### src/rtl/game_pkg.sv
// Shared grid geometry, scan FSM states and a cell accessor for the game blocks.
package game_pkg;

    localparam int GRID_CELLS = 16;
    localparam int CELL_W     = 4;
    localparam int GRID_W     = GRID_CELLS * CELL_W;

    typedef enum logic {
        IDLE = 1'b0,
        SCAN = 1'b1
    } scanState_t;

    // Returns the exponent stored in cell idx of a packed grid.
    function automatic logic [CELL_W-1:0] cell_at(input logic [GRID_W-1:0] grid,
                                                  input logic [3:0]        idx);
        return grid[idx*CELL_W +: CELL_W];
    endfunction

endpackage

### src/rtl/game_status_if.sv
// Grid/added-tile inputs from game_logic and the status/highlight outputs to the renderer.
interface game_status_if;
    import game_pkg::*;

    logic [GRID_W-1:0] grid;
    logic [3:0]        added_tile_index;
    logic              status_valid;
    logic [4:0]        empty_count;
    logic [3:0]        max_tile;
    logic              game_over;
    logic              game_won;
    logic              flash_active;
    logic [3:0]        flash_index;

    modport master (
        output grid, added_tile_index,
        input  status_valid, empty_count, max_tile, game_over, game_won,
               flash_active, flash_index
    );

    modport slave (
        input  grid, added_tile_index,
        output status_valid, empty_count, max_tile, game_over, game_won,
               flash_active, flash_index
    );

endinterface

### src/rtl/tile_flash_timer.sv
// Stretches the one-cycle added-tile pulse into a fixed-length highlight window.
module tile_flash_timer #(
    parameter int FLASH_W      = 22,
    parameter int FLASH_CYCLES = 2500000
) (
    input  logic       clk,
    input  logic       rst_n,
    input  logic [3:0] i_addedIndex,
    output logic       o_flashActive,
    output logic [3:0] o_flashIndex
);

    logic [FLASH_W-1:0] r_count;
    logic [3:0]         r_index;

    // Index 0 means "no event", so a new event always retargets and restarts.
    always_ff @(posedge clk or negedge rst_n) begin
        if (!rst_n) begin
            r_count <= '0;
            r_index <= 4'd0;
        end else if (i_addedIndex != 4'd0) begin
            r_count <= FLASH_W'(FLASH_CYCLES);
            r_index <= i_addedIndex;
        end else if (r_count != '0) begin
            r_count <= r_count - FLASH_W'(1);
        end
    end

    assign o_flashActive = (r_count != '0);
    assign o_flashIndex  = r_index;

endmodule

### src/rtl/game_status.sv
// Rescans the 4x4 grid one cell per clock after every change and reports
// empty count, max tile, game over and a sticky win flag; also drives the tile highlight.
module game_status
    import game_pkg::*;
#(
    parameter int WIN_TILE     = 11,
    parameter int FLASH_W      = 22,
    parameter int FLASH_CYCLES = 2500000
) (
    input logic          clk,
    input logic          rst_n,
    game_status_if.slave bus
);

    scanState_t        r_state;
    scanState_t        w_nextState;

    logic              r_primed;
    logic [GRID_W-1:0] r_snapshot;
    logic [3:0]        r_idx;
    logic [4:0]        r_emptyAcc;
    logic [3:0]        r_maxAcc;
    logic              r_mergeAcc;

    logic              r_statusValid;
    logic [4:0]        r_emptyCount;
    logic [3:0]        r_maxTile;
    logic              r_gameOver;
    logic              r_gameWon;

    logic              w_change;
    logic              w_lastCell;
    logic              w_load;
    logic              w_scanStep;
    logic              w_commit;
    logic [3:0]        w_cell;
    logic [3:0]        w_right;
    logic [3:0]        w_down;
    logic              w_mergeHere;
    logic [4:0]        w_emptyNext;
    logic [3:0]        w_maxNext;
    logic              w_mergeNext;
    logic              w_flashActive;
    logic [3:0]        w_flashIndex;

    // r_primed forces one scan after reset even when the grid still matches the zeroed snapshot.
    assign w_change    = !r_primed || (bus.grid != r_snapshot);
    assign w_lastCell  = (r_idx == 4'(GRID_CELLS - 1));

    assign w_cell      = cell_at(r_snapshot, r_idx);
    assign w_right     = cell_at(r_snapshot, r_idx + 4'd1);
    assign w_down      = cell_at(r_snapshot, r_idx + 4'd4);
    assign w_mergeHere = (w_cell != 4'd0) &&
                         (((r_idx[1:0] != 2'd3) && (w_cell == w_right)) ||
                          ((r_idx < 4'd12) && (w_cell == w_down)));
    assign w_emptyNext = r_emptyAcc + {4'd0, (w_cell == 4'd0)};
    assign w_maxNext   = (w_cell > r_maxAcc) ? w_cell : r_maxAcc;
    assign w_mergeNext = r_mergeAcc | w_mergeHere;

    always_ff @(posedge clk or negedge rst_n) begin
        if (!rst_n) begin
            r_state <= IDLE;
        end else begin
            r_state <= w_nextState;
        end
    end

    always_comb begin
        w_nextState = r_state;
        unique case (r_state)
            IDLE:    if (w_change) w_nextState = SCAN;
            SCAN:    if (!w_change && w_lastCell) w_nextState = IDLE;
            default: w_nextState = IDLE;
        endcase
    end

    always_comb begin
        w_load     = w_change;
        w_scanStep = (r_state == SCAN) && !w_change;
        w_commit   = w_scanStep && w_lastCell;
    end

    // Commit folds in cell 15 directly so results land on the same edge that scans it.
    always_ff @(posedge clk or negedge rst_n) begin
        if (!rst_n) begin
            r_primed      <= 1'b0;
            r_snapshot    <= '0;
            r_idx         <= 4'd0;
            r_emptyAcc    <= 5'd0;
            r_maxAcc      <= 4'd0;
            r_mergeAcc    <= 1'b0;
            r_statusValid <= 1'b0;
            r_emptyCount  <= 5'd0;
            r_maxTile     <= 4'd0;
            r_gameOver    <= 1'b0;
            r_gameWon     <= 1'b0;
        end else if (w_load) begin
            r_primed      <= 1'b1;
            r_snapshot    <= bus.grid;
            r_idx         <= 4'd0;
            r_emptyAcc    <= 5'd0;
            r_maxAcc      <= 4'd0;
            r_mergeAcc    <= 1'b0;
            r_statusValid <= 1'b0;
        end else if (w_scanStep) begin
            r_idx      <= r_idx + 4'd1;
            r_emptyAcc <= w_emptyNext;
            r_maxAcc   <= w_maxNext;
            r_mergeAcc <= w_mergeNext;
            if (w_commit) begin
                r_statusValid <= 1'b1;
                r_emptyCount  <= w_emptyNext;
                r_maxTile     <= w_maxNext;
                r_gameOver    <= (w_emptyNext == 5'd0) && !w_mergeNext;
                r_gameWon     <= r_gameWon | (w_maxNext >= 4'(WIN_TILE));
            end
        end
    end

    tile_flash_timer #(
        .FLASH_W      (FLASH_W),
        .FLASH_CYCLES (FLASH_CYCLES)
    ) u_flashTimer (
        .clk           (clk),
        .rst_n         (rst_n),
        .i_addedIndex  (bus.added_tile_index),
        .o_flashActive (w_flashActive),
        .o_flashIndex  (w_flashIndex)
    );

    assign bus.status_valid = r_statusValid;
    assign bus.empty_count  = r_emptyCount;
    assign bus.max_tile     = r_maxTile;
    assign bus.game_over    = r_gameOver;
    assign bus.game_won     = r_gameWon;
    assign bus.flash_active = w_flashActive;
    assign bus.flash_index  = w_flashIndex;

endmodule

### src/flat_wrapper.sv
// flat-port wrapper written by rule: the top's interface ports become plain ports
module game_status_flat import game_pkg::*;
#(
    parameter int WIN_TILE     = 11,
    parameter int FLASH_W      = 22,
    parameter int FLASH_CYCLES = 2500000
)
  (clk, rst_n, bus_grid, bus_added_tile_index, bus_status_valid, bus_empty_count, bus_max_tile, bus_game_over, bus_game_won, bus_flash_active, bus_flash_index);
  game_status_if bus_i ();
  input logic clk;
  input logic rst_n;
  input wire logic [$bits(bus_i.grid)-1:0] bus_grid;
  input wire logic [$bits(bus_i.added_tile_index)-1:0] bus_added_tile_index;
  output wire logic [$bits(bus_i.status_valid)-1:0] bus_status_valid;
  output wire logic [$bits(bus_i.empty_count)-1:0] bus_empty_count;
  output wire logic [$bits(bus_i.max_tile)-1:0] bus_max_tile;
  output wire logic [$bits(bus_i.game_over)-1:0] bus_game_over;
  output wire logic [$bits(bus_i.game_won)-1:0] bus_game_won;
  output wire logic [$bits(bus_i.flash_active)-1:0] bus_flash_active;
  output wire logic [$bits(bus_i.flash_index)-1:0] bus_flash_index;
  assign bus_i.grid = bus_grid;
  assign bus_i.added_tile_index = bus_added_tile_index;
  assign bus_status_valid = bus_i.status_valid;
  assign bus_empty_count = bus_i.empty_count;
  assign bus_max_tile = bus_i.max_tile;
  assign bus_game_over = bus_i.game_over;
  assign bus_game_won = bus_i.game_won;
  assign bus_flash_active = bus_i.flash_active;
  assign bus_flash_index = bus_i.flash_index;
  game_status #(.WIN_TILE(WIN_TILE), .FLASH_W(FLASH_W), .FLASH_CYCLES(FLASH_CYCLES)) u_core (.clk(clk), .rst_n(rst_n), .bus(bus_i));
endmodule
### config.mk
export PLATFORM = asap7
export DESIGN_NAME = game_status_flat
export DESIGN_NICKNAME = d
export VERILOG_FILES = /design/src/rtl/game_pkg.sv /design/src/rtl/game_status_if.sv /design/src/rtl/tile_flash_timer.sv /design/src/rtl/game_status.sv /design/src/flat_wrapper.sv
export SDC_FILE = /design/constraint.sdc
export NUM_CORES = 1
export LEC_CHECK = 0
export ABC_AREA = 0
export BUFFER_PORTS_ARGS = -buffer_cell BUFx4_ASAP7_75t_R
export CORE_UTILIZATION = 30
export CORNER = BC
export CTS_CLUSTER_SIZE = 16
export DETAILED_ROUTE_END_ITERATION = 8
export PLACE_DENSITY = 0.49
export SLEW_MARGIN = 10
export SYNTH_ARGS = -nofsm -noshare
export SYNTH_HDL_FRONTEND = slang
export SYNTH_SLANG_ARGS = --single-unit
### constraint.sdc
# times in ps, capacitances in fF
create_clock -name clk -period 430 [get_ports clk]
set_clock_uncertainty 15 [all_clocks]
set_input_delay 0 -clock clk [delete_from_list [all_inputs] [get_ports clk]]
set_output_delay 0 -clock clk [all_outputs]
set_load 10 [all_outputs]
* After elaboration in Yosys (flattened, before gate mapping) *
Index checks and enable logic that the tools add are counted.

word-level totals
  bits in registers = 118
  input bits = 70
  output and inout bits = 17
  word-level logic and storage cells = 72

cells by class
  $add $sub $neg = 4
  magnitude comparators = 3
  eq/ne operators = 5
  shift operators = 3
  multiplexer cells = 17
  bitwise operators = 4
  reductions and logical operators = 22

operators with widths
  operator               number
  $shiftx 64x7->4        3
  $ne 64x64->1           1
  $mux 22                2
  $reduce_bool 22->1     1
  $sub 22x1->22 const B  1
  $mux 4                 5
  $mux 5                 2
  $eq 4x4->1             2
  $reduce_bool 4->1      2
  $logic_and 1x1->1      7
  $mux 1                 7
  $reduce_bool 2->1      3
  $add 5x1->5            1
  $logic_not 5->1        1
  $add 4x1->4 const B    1
  $add 4x3->4 const B    1
  $eq 4x4->1 const B     1
  $ge 4x4->1 const B     1
  $gt 4x4->1             1
  $logic_not 4->1        1
  $lt 4x4->1 const B     1
  $logic_not 1->1        3
  $reduce_and 3->1       1
  $logic_or 1x1->1       2
  5 further kinds        7

* Logic depth before layout (Yosys ltp) *
Gate-level depths: netlist (run 1).

  depth after elaboration = 9
  depth in mapped cells = 13
  depth with buffers taken out = 9

* Hierarchy *
A second synthesis (run 1) with hierarchy kept.

unflattened totals
  cells, all modules = 751
  area total of the unflattened synthesis = 108.402 sq um

modules (own cells, without submodules)
  module            times used  cells an instance  area each (sq um)  seq. area each (sq um)
  game_status       1           632                88.399             34.875
  tile_flash_timer  1           119                20.004             9.856

* Least setup slack after synthesis (run 1) *
OpenSTA, ideal clock, no wires.

  path type = flip-flop to flip-flop
  start = reg u_core.r_snapshot[1]
  end = reg u_core.r_maxTile[2], in the netlist u_core.bus.max_tile[2]
  library setup time = 14.7 ps
  arrival = 296.1 ps
  required time = 400.3 ps
  path slack = 104.3 ps
  stages on the path, launching flop included = 13
  buffers on the path = 3
  cells stage by stage = DFFASRHQNx1 XNOR2x1 OR4x1 OR5x1 OR5x1 OR5x1 OR5x1 BUFx6f OR3x1 BUFx6f BUFx12f NAND2x1 OA21x2

between the ends
  cells in the longest elaborated chain, start to end = 6
  elaborated cells between the ends (all ways) = 10
  classes of those cells = order compare: 1; eq/ne: 1; shift: 1; mux: 1; bitwise: 1; reduce/logical: 5

ends and longest elaborated chain
  item                                                line                RTL
  start: declaration                                  game_status.sv:19   logic [GRID_W-1:0] r_snapshot;
  start signal: assignment                            game_status.sv:99   r_snapshot <= bus.grid;
  branches (longest 6 deep; another with $gt 4x4->1)  n/a
  end signal: assignment                              game_status.sv:113  r_maxTile <= w_maxNext;
  end: declaration                                    game_status.sv:27   logic [3:0] r_maxTile;

Parallel ways; which one is timed is not known.
A chain may end at the register's enable or synchronous reset.

* Final worst setup path (run 1) *
  start = reg u_core.r_idx[1]
  end = reg u_core.r_emptyCount[3], in the netlist u_core.bus.empty_count[3]

between the ends
  cells in the longest elaborated chain, start to end = 3
  elaborated cells between the ends (all ways) = 6
  classes of those cells = add/sub: 1; eq/ne: 1; shift: 1; reduce/logical: 3

ends and longest elaborated chain
  item                                                  line                                  RTL
  start: declaration                                    game_status.sv:20                     logic [3:0] r_idx;
  start signal: assignment                              game_status.sv:106                    r_idx <= r_idx + 4'd1;
  $shiftx 64x7->4 or $eq 4x4->1 (tied branches)         game_pkg.sv:16, game_status.sv:48
  $logic_not 4->1 or $logic_and 1x1->1 (tied branches)  game_status.sv:56, game_status.sv:80
  $add 5x1->5 or $reduce_and 3->1 (tied branches)       n/a
  end signal: assignment                                game_status.sv:112                    r_emptyCount <= w_emptyNext;
  end: declaration                                      game_status.sv:26                     logic [4:0] r_emptyCount;

Several ways; a longest one is shown, not always the timed one.

==> flow_summary.ini, run 1 <==
[die]
fp-row-count = 69
initial_utilization_pct = 30.5
die_x_microns = 20.9
die_h_microns = 20.9
core-area_sq_um = 352
dieArea_sq_um = 438
io-pin-count = 87

[detailed_routing]
viasPerCell = 6.33
vias = 9486
wirelength_microns = 3130
wl_per_cell_microns = 2.09
m3_length_microns = 1690
drtPass1Iterations = 5
highest_layer = M5
drt.antenna.violating_nets = 0
wl_m4_microns = 185
drtIter0Drc = 206
drc = 0
wl_m2_microns = 1180

[timing]
setup_tns_ps = 0
tightestPinTransition_ps = 250
timing.fmax_mhz = 2660
hold_slack_ps = -0.121
post-route-min-period_ps = 376
maxSlewViolCount = 0
setup_viol = 0
slew_headroom_pct = 21.8
hold_viol = 1
finalCritPeriodShare_pct = 87.4
rsz0062_at_grt = false
worst_slack_ps = 54.1

[run_status]
violations = negative hold slack
outcome = finished, violations left

[synth]
ys_warn_count = 1
synth_comb_area_leader = compound AO/OA/AOI/OAI gates
synth_adder_area_share_pct = 0.122
synth_compound_area_share_pct = 21.4
synth_xor_area_share_pct = 8.46
ys_types = 42
syn_area_sq_um = 108
avgSynthCellArea_sq_um = 0.142
synth-seq-area-share_pct = 41.6
ys_ff_latch = 118
yosys.area_share.simple_pct = 18.4
postSynthCellCount = 756

[min_path]
hold_class = in2reg
whs_path_depth = 7

[flow_run]
maxCapViolations = 0

[layout]
fillCellCount = 1697
syn_to_final_growth_pct = 46.3
final_cells = 1498
fin_util_pct = 44.7
finalInstanceArea_sq_um = 157
antennaDiodeCount = 0
nNetsFinal = 1417
drive_gt1_share_pct = 56.5

[placed_design]
place.gp.congestion = 0.560
hpwlAfterDp_microns = 1990
dp_slack_ps = 60.8
dp_cells = 1007
port_buffers = 86
post_dp_cell_area_sq_um = 119

[critical_path]
critPathCaptureType = register
crit_arrival_ps = 409
worstSetupPathType = reg2reg
reg2reg_depth = 10
path_max_fanout = 46
required_ps = 463
startpoint_type = register

[clock_network]
numClockSinks = 118
clockBufferDepth = 2
cts_root_buf = BUFx4
numCtsBuffers = 17
cts_tree = done
clk_latency_ps = 64
cts.clk_slew.worst_paths_ps = 12
h-tree-depth = 4

[global_route]
grtUsageTotal_pct = 7.94
grt_pass1_wl_microns = 4260
overflow = 0
grt_max_degree = 115
grt_pass1_vias = 7674

[pwr]
p_leak_nw = 86.6
ir_drop_mv = 2.89
power_density_nw_per_um2 = 6660
p_total_mw = 1.05
registers in the layout (all words and copies together), names as in the netlist:
register                          flops
u_core.bus.empty_count                5
u_core.bus.game_over                  1
u_core.bus.game_won                   1
u_core.bus.max_tile                   4
u_core.bus.status_valid               1
u_core.r_emptyAcc                     5
u_core.r_idx                          4
u_core.r_maxAcc                       4
u_core.r_mergeAcc                     1
u_core.r_primed                       1
u_core.r_snapshot                    64
u_core.r_state                        1
u_core.u_flashTimer.o_flashIndex      4
u_core.u_flashTimer.r_count          22
synth_stat cells:
| master | number | area share (%) |
|---|---|---|
| AND2x2 | 34 | 2.8 |
| AND3x1 | 25 | 2.0 |
| AND4x1 | 6 | 0.57 |
| AND5x1 | 6 | 0.65 |
| AO21x1 | 47 | 3.8 |
| AO221x1 | 10 | 1.4 |
| AO22x1 | 11 | 1.3 |
| AO22x2 | 1 | 0.14 |
| AO31x2 | 2 | 0.43 |
| AO32x1 | 6 | 0.65 |
| AO33x2 | 1 | 0.14 |
| AOI21x1 | 18 | 2.0 |
| AOI22x1 | 5 | 0.68 |
| BUFx12f | 1 | 0.24 |
| BUFx2 | 88 | 6.0 |
| BUFx3 | 5 | 0.41 |
| BUFx4f | 1 | 0.11 |
| BUFx6f | 3 | 0.41 |
| DFFASRHQNx1 | 118 | 42 |
| INVx1 | 67 | 2.7 |
| INVx2 | 1 | 0.054 |
| MAJx2 | 1 | 0.12 |
| NAND2x1 | 52 | 4.2 |
| NAND3x1 | 1 | 0.15 |
| NOR2x1 | 30 | 2.4 |
| NOR3x1 | 3 | 0.45 |
| OA211x2 | 38 | 4.1 |
| OA21x2 | 30 | 2.8 |
| OA221x2 | 1 | 0.22 |
| OA222x2 | 3 | 0.49 |
| OA22x2 | 3 | 0.41 |
| OA33x2 | 3 | 0.41 |
| OAI21x1 | 10 | 1.1 |
| OAI22x1 | 10 | 1.4 |
| OR2x2 | 18 | 1.5 |
| OR3x1 | 17 | 1.4 |
| OR4x1 | 13 | 1.2 |
| OR5x1 | 10 | 1.1 |
| TIEHIx1 | 1 | 0.041 |
| XNOR2x1 | 8 | 1.3 |
| XNOR2x2 | 38 | 5.7 |
| XOR2x2 | 10 | 1.5 |
final timing paths:
kind / start / endpoint / slack (ps)
worst min register to register: u_core.bus.empty_count[4] / u_core.bus.empty_count[4] / 25
min in group asynchronous: rst_n / u_core.u_flashTimer.r_count[5] / 6
worst max register to register: u_core.r_idx[1] / u_core.bus.empty_count[3] / 54
worst max-delay path: u_core.r_idx[1] / u_core.bus.empty_count[3] / 54
max in group asynchronous: rst_n / u_core.r_emptyAcc[3] / 317
worst min-delay path: bus_grid[42] / u_core.r_snapshot[42] / -0.1
final cells by class:
| cell class | count | area, sq um | area share, % |
|---|---|---|---|
| Multi-Input combinational cell | 471 | 52.1 | 33.1 |
| Sequential cell | 118 | 44.7 | 28.4 |
| Timing Repair Buffer | 552 | 43.1 | 27.4 |
| Tie cell | 119 | 5.21 | 3.31 |
| Clock buffer | 20 | 4.07 | 2.59 |
| Tap cell | 138 | 4.02 | 2.56 |
| Inverter | 68 | 2.99 | 1.90 |
| Clock inverter | 12 | 1.09 | 0.695 |
cells in the final DEF (no fill, tap or decap), types with 18 or more instances in the layout:
cell type	Yosys	routed
XNOR2x2	38	38
DFFASRHQNx1	118	118
AND2x2	34	34
AO21x1	47	47
AND3x1	25	25
OR2x2	18	18
INVx1	67	67
BUFx2	88	458
TIEHIx1	1	119
NAND2x1	52	52
AOI21x1	18	18
NOR2x1	30	30
BUFx4	0	87
OA211x2	38	38
OA21x2	30	30
worst max-delay path, cell delays in order, from the launching register on:
cell	delay [ps]
DFFASRHQNx1	69
BUFx6f	37
AND2x2	23
AOI21x1	9
AO21x1	26
OA221x2	39
OR2x2	23
OR3x1	39
OR4x1	32
XOR2x2	25
OA21x2	14
routing by layer:
| layer | vias to the layer above | global-route usage (%) |
|---|---|---|
| M2 | 5366 | 17.7 |
| M1 | 3618 | - |
| M6 | 0 | 0 |
| M4 | 79 | 2.36 |
| M3 | 423 | 16.8 |
| M5 | 0 | 1.75 |
| M7 | - | 0 |
report_power, final:
| part | internal, mW | total, mW | switching [mW] |
|---|---|---|---|
| Combinational | 0.140 | 0.229 | 0.0897 |
| Clock | 0.284 | 0.486 | 0.201 |
| Sequential | 0.316 | 0.333 | 0.0168 |
| Total | 0.740 | 1.05 | 0.308 |
kinds of logic after synthesis:
| kind of cell | count (synthesis) |
|---|---|
| other | 1 |
| buffers and inverters | 166 |
| and+or+nand+nor | 215 |
| DFF | 118 |
| xor gates and xnor gates | 56 |
| AOI/OAI and AO/OA | 199 |
| adders and majority gates | 1 |
repair_timing:
| item | CTS | global route |
|---|---|---|
| endpoints found under the hold margin | 212 | 64 |
| setup buffers | 0 | 0 |
| hold buffers | 209 | 250 |
Power figures use the tool's default switching activity.
==> run 2, diff against run 1 <==
CAP_MARGIN = 20   (was not set)
SYNTH_HIERARCHICAL = 1   (was not set)
SYNTH_MINIMUM_KEEP_SIZE = 0   (was not set)
==> run 2 against run 1 <==
The flow still finishes with violations (negative hold slack); maximum frequency is 1.1% higher; critical path depth down 1; cell count grew 0.33%; utilization fell by 0.41 points; combinational power rose by 3%; first-iteration DRC count rose by 3.4%.
==> flow_summary.ini, run 2 <==
[critical_path]
worstSetupPathType = reg2reg
path_max_fanout = 63
startpoint_type = register
critPathCaptureType = register
crit_arrival_ps = 404
required_ps = 462
reg2reg_depth = 9

[clock_network]
clockBufferDepth = 2
h-tree-depth = 4
numClockSinks = 118
cts_tree = done
clk_latency_ps = 64
numCtsBuffers = 17
cts_root_buf = BUFx4
cts.clk_slew.worst_paths_ps = 12

[detailed_routing]
drt.antenna.violating_nets = 0
drc = 0
drtIter0Drc = 213
wl_per_cell_microns = 2.10
viasPerCell = 6.34
drtPass1Iterations = 4
wirelength_microns = 3160
vias = 9526

[synth]
synthTopCellsByArea = DFFASRHQNx1 41%, BUFx2 5.6%, XNOR2x2 5.5%
avgSynthCellArea_sq_um = 0.144
syn_area_sq_um = 108
ys_types = 50
synth_top_cells_by_count = 118 x DFFASRHQNx1, 84 x BUFx2, 68 x INVx1
async_flop_share_pct = 100
ys_warn_count = 34
postSynthCellCount = 751
synth-seq-area-share_pct = 41.3
synth_top_area_share_pct = 41.3
ys_ff_latch = 118
yosysMostFrequentCell = DFFASRHQNx1
ys.flop_type = DFFASRHQNx1
synth_area_leader_cell = DFFASRHQNx1

[die]
fp-row-count = 70
io-pin-count = 87
die_x_microns = 21.0
die_h_microns = 21.0
core-area_sq_um = 358
initial_utilization_pct = 30.3
dieArea_sq_um = 441

[layout]
top_regs = u_core/r_snapshot (64), u_core/u_flashTimer/r_count (22)
drive_gt1_share_pct = 58.5
largest_reg_flops = 64
syn_to_final_growth_pct = 46.3
layout_commonest_cell = BUFx2
top_register = u_core/r_snapshot
final_cell_mix = 463 x BUFx2, 119 x TIEHIx1, 118 x DFFASRHQNx1
antennaDiodeCount = 0
nNetsFinal = 1420

[placed_design]
hpwlAfterDp_microns = 2000
place.gp.congestion = 0.595
port_buffers = 86

[timing]
setup_tns_ps = 0
hold_slack_ps = -0.769
timing.fmax_mhz = 2690
finalCritPeriodShare_pct = 86.5
maxSlewViolCount = 0
hold_viol = 1
slew_headroom_pct = 44.6
setup_viol = 0
post-route-min-period_ps = 372
tightestPinTransition_ps = 177
rsz0062_at_grt = false

[min_path]
whs_path_depth = 7
hold_class = in2reg

[flow_run]
maxCapViolations = 0

[global_route]
grtUsageTotal_pct = 8.03
grt_max_degree = 82
grt_pass1_wl_microns = 4350
grt_pass1_vias = 7931
overflow = 0

[pwr]
ir_drop_mv = 2.51
p_leak_nw = 85.6
power_density_nw_per_um2 = 6410

[run_status]
outcome = finished, violations left
violations = negative hold slack
[run 2: cell count changes after synthesis, sizes merged, moves of 4 or more]
cell   before  now
NAND2      52   44
OR4        13   20
NOR2       30   24
AO221      10    5
BUF        98   94
OA211      38   49
OR5        10    6
OAI22      10   14
OR2        18   12
XNOR2      46   42
AND2       34   40
[run 2: layout make-up]
cell class                      count  area (sq um)
Clock inverter                     13          1.39
Fill cell                        1730           200
Timing Repair Buffer              557          43.4
Inverter                           68          2.97
Multi-Input combinational cell    469          53.1
Sequential cell                   118          44.7
Tie cell                          119          5.21
Clock buffer                       19          3.62
Tap cell                          140          4.08
[run 2: metal layers]
metal	wire, microns	GRT usage [%]	share of wire [%]
M7	0	0	0
M6	0	0	0
M5	62	1.72	2.0
M4	237	2.34	7.5
M3	1640	16.3	52
M2	1220	18.8	39
[run 2: report_power, final]
part	switching [mW]	total [mW]	internal [mW]
clock network	0.203	0.456	0.252
registers	0.0162	0.325	0.309
logic	0.0922	0.235	0.143
total	0.312	1.02	0.704
[run 2: worst max-delay path: stages, from the launching register on]
cell and delay, ps:
DFFASRHQNx1 48, BUFx6f 26, NOR2x1 51, AO222x2 45, OA22x2 18, OA211x2 28, XOR2x2 24, AND5x1 29
OA211x2 21, OA21x2 15
[run 2: through the flow]
stage               instances  total power, mW  worst slack, ps  area (sq um)  util (%)
floorplan                 868            0.430              119           114         -
global placement         1008            0.471             90.8           120      33.4
detailed placement       1008            0.470             89.9           120      33.4
CTS                      1252            0.969             85.6           140      39.2
global route             1503             1.05             62.3           159      44.3
finish                   1503             1.02             58.2           159      44.3
[run 2: final timing paths]
path                                                      start                              end  slack, ps
max in group asynchronous                                 rst_n   u_core/u_flashTimer/r_count[8]        329
min in group asynchronous                                 rst_n  u_core/u_flashTimer/r_count[14]          8
worst min-delay path                               bus_grid[44]            u_core/r_snapshot[44]       -0.8
worst max register to register                  u_core/r_idx[1]                u_core/r_mergeAcc         58
worst min register to register  u_core/u_flashTimer/r_count[10]  u_core/u_flashTimer/r_count[10]         23
worst max-delay path                            u_core/r_idx[1]                u_core/r_mergeAcc         58
[run 2: cell families after synthesis]
| kind of cell | after synthesis | share of synthesized area [%] |
|---|---|---|
| fa+ha+maj | 1 | 0.121 |
| flops | 118 | 41.3 |
| other cells | 2 | 0.0807 |
| simple gates | 202 | 18.1 |
| xor+xnor | 54 | 8.07 |
| buf+inv | 162 | 9.66 |
| compound gates | 212 | 22.7 |
[run 2: timing repair]
item	in CTS	in global routing
hold buffers	212	251
setup buffers	0	0
endpoints found under the hold margin	169	64
==> run 3, diff against run 2 <==
CTS_BUF_LIST = BUFx16f_ASAP7_75t_R   (was not set)
==> run 3 against run 2 <==
The run now ends clean; via count is 5.4% lower; worst setup slack better by 2.9 ps; maximum frequency is 0.80% higher; register-to-register slack better by 3 ps; combinational power is 8.9% lower; worst hold slack better by 2.7 ps; largest power group unchanged; global-route usage is 0.089 points higher; design area is 3.4% lower; largest cell class unchanged; cell count is 6.7% lower.
==> flow_summary.ini, run 3 (synthesized netlist as in run 2, its figures left out) <==
[run_status]
outcome = completed

[critical_path]
required_ps = 445
path_cells = BUFx6f > NOR2x1 > NAND2x1 > OA21x2 > OA211x2 > OA211x2 > XOR2x2 > AND5x1 > OA211x2 > OA21x2
critPathLaunch = u_core/r_idx[1]
reg2reg_from = u_core/r_idx[1]
slowest_delay_ps = 52
startpoint_type = register
reg2reg_depth = 10
critPathCaptureType = register
worstSetupPathType = reg2reg
path_max_fanout = 63
rr_endpoint = u_core/r_mergeAcc
cpMostUsedCell = OA211x2
r2r_slack_ps = 61
slowest_stage = NOR2x1
crit_arrival_ps = 384

[timing]
setup_viol = 0
hold_slack_ps = 1.96
tightestPinTransition_ps = 152
maxSlewViolCount = 0
slew_headroom_pct = 52.6
rsz0062_at_grt = false
hold_viol = 0
timing.fmax_mhz = 2710
post-route-min-period_ps = 369
finalCritPeriodShare_pct = 85.8
setup_tns_ps = 0

[placed_design]
hpwlAfterDp_microns = 2000
place.gp.congestion = 0.595
port_buffers = 86

[die]
die_x_microns = 21.0
dieArea_sq_um = 441
initial_utilization_pct = 30.3
io-pin-count = 87
die_h_microns = 21.0
core-area_sq_um = 358
fp-row-count = 70

[clock_network]
numCtsBuffers = 17
clockBufferDepth = 2
cts.clk_slew.worst_paths_ps = 9
clk_latency_ps = 48
numClockSinks = 118
cts_root_buf = BUFx16f
h-tree-depth = 4
cts_tree = done

[min_path]
hold_end = u_core/r_snapshot[43]
whs_path_depth = 6
hold_start = bus_grid[43]
hold_class = in2reg

[global_route]
m2_usage_pct = 18.9
use_m4_pct = 2.35
grtUsageTotal_pct = 8.12
grt_pass1_wl_microns = 4380
overflow = 0
grt_max_degree = 72
grt_pass1_vias = 7900
grt.busiest_layer = M2
use_m3_pct = 16.6

[detailed_routing]
drt.antenna.violating_nets = 0
vias = 9011
wirelength_microns = 3080
viasPerCell = 6.43
drtIter0Drc = 263
wl_per_cell_microns = 2.19
drc = 0
drtPass1Iterations = 3

[layout]
top_register = u_core/r_snapshot
largest_reg_flops = 64
final_cell_mix = 361 x BUFx2, 119 x TIEHIx1, 118 x DFFASRHQNx1
layout_commonest_cell = BUFx2
drive_gt1_share_pct = 55.2
top_regs = u_core/r_snapshot (64), u_core/u_flashTimer/r_count (22)
syn_to_final_growth_pct = 41.3
antennaDiodeCount = 0
nNetsFinal = 1319

[pwr]
power_density_nw_per_um2 = 7530
p_leak_nw = 83.4
ir_drop_mv = 5.25

[flow_run]
maxCapViolations = 0
-- run 3: how the worst max path moves through the flow --
stage	slack, ps	to
2_1_floorplan	119	u_core/r_emptyAcc[2]
3_3_place_gp	91	u_core/r_mergeAcc
3_5_place_dp	90	u_core/r_emptyAcc[2]
4_1_cts	85	u_core/r_emptyAcc[2]
5_1_grt	62	u_core/r_mergeAcc
6_report	61	u_core/r_mergeAcc
-- run 3: where the power goes --
part | leakage, nW | total (mW) | internal [mW] | switching (mW)
registers | 13.4 | 0.326 | 0.310 | 0.0162
logic | 63.5 | 0.214 | 0.128 | 0.0866
clock network | 6.49 | 0.613 | 0.381 | 0.233
-- run 3: layout make-up --
cell class	instances	area, sq um
timing repair buffer	456	36.1
tap	140	4.08
tie	119	5.21
sequential	118	44.7
inverter	68	2.97
clock buffer	17	5.45
multi-input combinational	469	53.1
clock inverter	15	1.49
fill	1735	205
-- run 3: timing repair --
item,CTS,global route
setup endpoints to repair,0,0
hold buffers,212,150
hold endpoints to repair,157,50
setup buffers,0,0
-- run 3: metal layers --
metal,share of wire (%),vias up,wire length (microns)
M1,-,3443,-
M3,51,438,1570
M2,39,5046,1200
M4,7.4,84,227
M7,0,-,0
M5,2.4,0,74
M6,0,0,0
-- run 3: critical path: cells and delay by family, from the launching register on --
| family | cells | cell delay [ps] |
|---|---|---|
| AO/OA/AOI/OAI | 5 | 109 |
| XOR/XNOR | 1 | 24 |
| AND/OR/NAND/NOR | 3 | 99 |
| buffers and inverters | 1 | 27 |
| flip-flops | 1 | 48 |
-- run 3: metrics by stage --
| stage | total power [mW] | utilization (%) | instance area [sq um] | std cells | setup slack, ps |
|---|---|---|---|---|---|
| after global routing | 1.18 | 42.7 | 153 | 1402 | 61.6 |
| after floorplan | 0.430 | - | 114 | 868 | 119 |
| after global placement | 0.471 | 33.4 | 120 | 1008 | 90.8 |
| final | 1.15 | 42.7 | 153 | 1402 | 61.1 |
| after CTS | 1.13 | 39.7 | 142 | 1252 | 85.2 |
| after detailed placement | 0.470 | 33.4 | 120 | 1008 | 89.9 |
